$ cat src/rtl/rcv.sv
// rcv: 8N1 UART receiver with a 16x oversampled majority-vote bit decision,
// a ready/charack byte handshake and sticky framing/overrun flags.
module rcv #(
   parameter logic        IDLELEVEL  = 1'b1,
   parameter logic        DATAINV    = 1'b0,
   parameter int unsigned BAUD       = 9600,
   parameter int unsigned CLOCK      = 12_000_000,
   parameter int unsigned OVERSAMPLE = 16
) (
   input  logic       clk,
   input  logic       reset,
   input  logic       rxpin,
   input  logic       charack,
   output logic [7:0] char,
   output logic       ready,
   output logic       framerr,
   output logic       overrun,
   output logic       busy
);

   localparam int unsigned DIV = (CLOCK + BAUD * OVERSAMPLE / 2) / (BAUD * OVERSAMPLE);
   localparam int unsigned TW  = (DIV > 1) ? $clog2(DIV) : 1;
   localparam int unsigned SW  = $clog2(OVERSAMPLE);
   localparam int unsigned M   = OVERSAMPLE / 2;

   typedef enum logic [2:0] {IDLE, START, DATA, STOP, WAITIDLE} state_t;

   state_t          state_q, state_d;
   logic [1:0]      sync_q;
   logic [TW-1:0]   tcnt_q, tcnt_d;
   logic [SW-1:0]   sub_q, sub_d;
   logic [2:0]      bit_q, bit_d;
   logic [7:0]      sh_q, sh_d;
   logic            v0_q, v0_d, v1_q, v1_d;
   logic [7:0]      char_d;
   logic            ready_d, framerr_d, overrun_d, busy_d;
   logic            rx, tick, mid, wrap, vote;

   assign rx   = sync_q[1];
   assign tick = (tcnt_q == TW'(DIV - 1));
   assign mid  = tick && (sub_q == SW'(M + 1));
   assign wrap = tick && (sub_q == SW'(OVERSAMPLE - 1));
   assign vote = (v0_q & v1_q) | (v0_q & rx) | (v1_q & rx);

   // Two-flop synchronizer for the (optionally inverted) serial input
   always_ff @(posedge clk or negedge reset) begin
      if (!reset) begin
         sync_q <= {IDLELEVEL, IDLELEVEL};
      end else begin
         sync_q <= {sync_q[0], rxpin ^ DATAINV};
      end
   end

   // State, counters, shift register and registered outputs
   always_ff @(posedge clk or negedge reset) begin
      if (!reset) begin
         state_q <= IDLE;
         tcnt_q  <= '0;
         sub_q   <= '0;
         bit_q   <= '0;
         sh_q    <= '0;
         v0_q    <= 1'b0;
         v1_q    <= 1'b0;
         char    <= 8'h00;
         ready   <= 1'b0;
         framerr <= 1'b0;
         overrun <= 1'b0;
         busy    <= 1'b0;
      end else begin
         state_q <= state_d;
         tcnt_q  <= tcnt_d;
         sub_q   <= sub_d;
         bit_q   <= bit_d;
         sh_q    <= sh_d;
         v0_q    <= v0_d;
         v1_q    <= v1_d;
         char    <= char_d;
         ready   <= ready_d;
         framerr <= framerr_d;
         overrun <= overrun_d;
         busy    <= busy_d;
      end
   end

   // Next-state, sampling and handshake logic
   always_comb begin
      state_d   = state_q;
      tcnt_d    = tcnt_q;
      sub_d     = sub_q;
      bit_d     = bit_q;
      sh_d      = sh_q;
      v0_d      = v0_q;
      v1_d      = v1_q;
      char_d    = char;
      ready_d   = ready;
      framerr_d = framerr;
      overrun_d = overrun;

      if (charack) begin
         ready_d   = 1'b0;
         framerr_d = 1'b0;
         overrun_d = 1'b0;
      end

      // Tick and sub-bit timing only runs while a frame is being sampled
      if (state_q == START || state_q == DATA || state_q == STOP) begin
         tcnt_d = tick ? '0 : tcnt_q + TW'(1);
         if (tick) begin
            sub_d = wrap ? '0 : sub_q + SW'(1);
            if (sub_q == SW'(M - 1)) v0_d = rx;
            if (sub_q == SW'(M))     v1_d = rx;
         end
      end

      case (state_q)
         IDLE: begin
            tcnt_d = '0;
            sub_d  = '0;
            if (rx != IDLELEVEL) state_d = START;
         end
         START: begin
            if (mid && vote == IDLELEVEL) begin
               state_d = IDLE;
            end else if (wrap) begin
               state_d = DATA;
               bit_d   = 3'd0;
            end
         end
         DATA: begin
            if (mid) sh_d = {vote, sh_q[7:1]};
            if (wrap) begin
               if (bit_q == 3'd7) state_d = STOP;
               else               bit_d   = bit_q + 3'd1;
            end
         end
         STOP: begin
            if (mid) begin
               if (vote == IDLELEVEL) begin
                  char_d  = sh_q;
                  if (ready && !charack) overrun_d = 1'b1;
                  ready_d = 1'b1;
                  state_d = IDLE;
               end else begin
                  framerr_d = 1'b1;
                  state_d   = WAITIDLE;
               end
            end
         end
         WAITIDLE: begin
            if (rx == IDLELEVEL) state_d = IDLE;
         end
         default: state_d = IDLE;
      endcase

      busy_d = (state_d != IDLE);
   end

endmodule

$ cat config.mk
export PLATFORM = ihp-sg13g2
export DESIGN_NAME = rcv
export DESIGN_NICKNAME = d
export VERILOG_FILES = /design/src/rtl/rcv.sv
export SDC_FILE = /design/constraint.sdc
export NUM_CORES = 1
export LEC_CHECK = 0
export ABC_CLOCK_PERIOD_IN_PS = 2100
export BUFFER_PORTS_ARGS = -buffer_cell sg13g2_buf_2
export CORE_MARGIN = 20
export CORE_UTILIZATION = 60
export DETAILED_ROUTE_END_ITERATION = 6
export PLACE_DENSITY = 0.95
export SLEW_MARGIN = 20
export SYNTH_ARGS = -nofsm -noshare
export SYNTH_HDL_FRONTEND = slang
export SYNTH_SLANG_ARGS = --single-unit
$ cat constraint.sdc
create_clock -name clk -period 2.1 [get_ports clk]
set_input_delay 0.21 -clock clk [delete_from_list [all_inputs] [get_ports clk]]
set_output_delay 0.21 -clock clk [all_outputs]
set_load 0.02 [all_outputs]
==> summary.md <==
| Metric | Value |
|---|---|
| Status | `completed` |
| Metal4 Use GR | `0.423%` |
| IO buf count | `15` |
| Setup Viol. Count Final | `0` |
| Hold_sp | `rxpin` |
| Fmax | `0.675 GHz` |
| Finished Layout Cells | `208` |
| Root buf cell | `buf_4` |
| Global route hottest layer | `Metal2` |
| Seq cells post-synth | `41` |
| Hold EP | `sync_q[0]` |
| Ys Warns | `1` |
| Share of layout cells above drive strength 1 | `17.8%` |
| Cts repair resizes | `0` |
| Placed wire-length estimate | `4130 µm` |
| Compound-Gate Fraction of Synth Area | `7.29%` |
| Pre-CTS WS | `approximately 0.65 ns` |
| Syn_nets | `177` |
| Power Density | `428 mW/mm²` |
| Min-Delay Path Depth | `2` |
| Worst EP required | `2.21 ns` |
| Largest family of logic cells by synthesized area | `simple AND/OR/NAND/NOR gates` |
| Worst Slack Setup Final | `0.619 ns` |
| Most common cell after layout, fill and taps aside | `dfrbpq_1` |
| Worst Path Arrival | `1.59 ns` |
| VDD IR max | `1.45 mV` |
| Clock-pin slew on the worst setup and hold paths | `0.05 ns` |
| IO Pins | `16` |
| GRT Metal3 Usage | `8.05%` |
| Crit start category | `flip-flop` |
| Initial Util | `63.4%` |
| Vias | `1402` |
| Worst relative slew slack | `87.3%` |
| # diodes | `0` |
| CTS sink cnt | `41` |
| Wirelength per Cell | `25.7 µm` |
| Clock Tree Buf Depth | `2` |
| Slew Viols, Final | `0` |
| Synth unique cells | `31` |
| Crit path kind | `reg2reg` |
| Worst-margin pin slew | `between 0.3 and 0.4 ns` |
| Placer Congestion | `0.518` |
| Hold Vio Cnt, Final | `0` |
| Cell count after synthesis | `173` |
| Placed Cells | `approximately 190` |
| Tap Count | `0` |
| Simple-gate portion of the synthesized area | `19.0%` |
| Drt first pass iters | `4` |
| Vias in the first global route | `1357` |
| Rows | `19` |
| Multiplexer area fraction after synthesis | `9.41%` |
| Commonest cells after routing, fill and taps aside | `41 x dfrbpq_1, 20 x inv_1, 15 x buf_2` |
| R2r startpoint | `tcnt_q[0]` |
| DRC | `0` |
| Post-synth design cell area | `0.00343 mm²` |
| XOR/XNOR Fraction of Synth Area | `under 10%` |
| Hold Buf Count CTS | `0` |
| Die ar. | `0.0134 mm²` |
| CTS tree | `done` |
| Hold Path Class | `in2reg` |
| CTS buffer count | `9` |
| Leak | `124 nW` |
| Setup TNS | `0 ns` |
| Core Footprint | `0.00541 mm²` |
| Initial antenna violation count | `0` |
| Final min period | `between 1 and 1.5 ns` |
| Setup Skew | `0.00647 ns` |
| DIE WIDTH | `116 µm` |
| Clock Latency Late Sink | `0.22 ns` |
| Metal2 GRT Util | `15.4%` |
| Nets | `approximately 210` |
| RSZ-0062 raised after global routing | `false` |
| CTS H-tree lvls | `3` |
| FF-to-FF path depth | `5` |
| Gr usage total | `5.71%` |
| Final wirelength | `5340 µm` |
| Iteration-0 DRC Markers | `112` |
| Final worst-path cycle share | `70.5%` |
| Vias per std cell | `6.74` |
| RR Endpoint | `char[5]` |
| Remaining global-route overflow | `0` |
| Post-CTS setup repair buffer count | `0` |
| CP endpoint kind | `flip-flop` |
| Pins over their fanout limit | `0` |
| Critical path fanouts, max | `8` |
| Antenna Nets Post-Route | `0` |
| Mean Syn Cell Area | `19.8 µm²` |
| Area delta synth->final | `8.77%` |
| Chip height | `116 µm` |
| Largest net degree at the start of global routing | `9` |
| Setup slack, reg-to-reg | `0.62 ns` |
| First-pass GRT wire length | `8450 µm` |
| Sequential fraction of the synthesis area | `58.5%` |
| Max-cap violations | `0` |
| Hold_ws | `0.0944 ns` |
critical path, stage by stage (launching register included):
cell,delay (ns)
dfrbpq_1,0.24
nand3_1,0.20
or3_1,0.27
or4_1,0.26
buf_1,0.20
mux2_2,0.19
stage by stage:
stage	cell area, µm²	total power [mW]	utilization [%]
after global routing	3730	1.65	69.0
final	3730	1.60	69.0
after detailed placement	3570	1.26	65.9
after global placement	3570	1.26	65.9
after CTS	3730	1.60	69.0
after floorplan	3430	1.23	-
kinds of logic (layout without fill, tap and decap cells):
| logic type | count (synthesis) | in the layout |
|---|---|---|
| buffers and inverters | 18 | 53 |
| multiplexers | 17 | 17 |
| XOR/XNOR | 4 | 4 |
| AO/OA/AOI/OAI | 25 | 25 |
| flip-flops | 41 | 41 |
| AND/OR/NAND/NOR | 68 | 68 |
cell usage after synthesis:
cell type   n  area share [%]
a21oi_2     1            0.42
a21oi_1     5             1.3
o21ai_1    14             3.7
and4_1      1            0.42
buf_2       1            0.26
nor2_1     11             2.3
nand2_1     9             1.9
or2_1       2            0.53
and2_1      2            0.53
or2_2       1            0.32
mux2_2      8             4.7
nor3_2      1            0.48
nand3_1     8             2.1
inv_1      13             2.1
a21o_1      3             1.1
buf_8       1            0.69
buf_4       2            0.85
dfrbpq_1   41              59
a22oi_1     1            0.32
xor2_1      3             1.3
nor2b_1     5             1.3
xnor2_1     1            0.42
a221oi_1    1            0.42
nand4_1     5             1.6
mux2_1      9             4.8
buf_1       1            0.21
or4_1       1            0.42
nand2b_1    7             1.8
or3_1       5             1.8
nor4_2      2             1.3
nor3_1      8             2.1
final cells by class:
cell class,count,area (µm²)
sequential,41,2010
fill,253,1680
inverter,13,70.8
clock buffer,9,131
timing repair buffer,24,201
clock inverter,7,38.1
multi-input combinational,114,1280
per-layer routing:
layer	vias up	routed length, µm
Metal1	698	-
Metal3	68	2060
Metal4	0	368
Metal2	636	2910
Metal5	-	0
sequential cells by signal, summed over array words and instances (netlist names):
| register | count |
|---|---|
| sh_q | 8 |
| sync_q | 2 |
| v0_q | 1 |
| char | 8 |
| state_q | 3 |
| sub_q | 4 |
| bit_q | 3 |
| tcnt_q | 7 |
| v1_q | 1 |
| ready | 1 |
| busy | 1 |
| overrun | 1 |
| framerr | 1 |
power breakdown:
group,internal [mW],switching [mW]
registers,1.12,0.0318
clock network,0.167,0.176
logic,0.0487,0.0564
worst max-delay path by stage:
stage                   start       to  slack, ns  cells after the start
global route        tcnt_q[0]  sh_q[5]       0.56                      5
global placement    tcnt_q[0]  char[7]       0.73                      5
finish              tcnt_q[0]  char[5]       0.62                      5
detailed placement  tcnt_q[0]  char[5]       0.65                      5
CTS                 tcnt_q[0]  char[5]       0.63                      5
floorplan           tcnt_q[0]     v0_q       0.85                      7
Power figures use the tool's default switching activity.
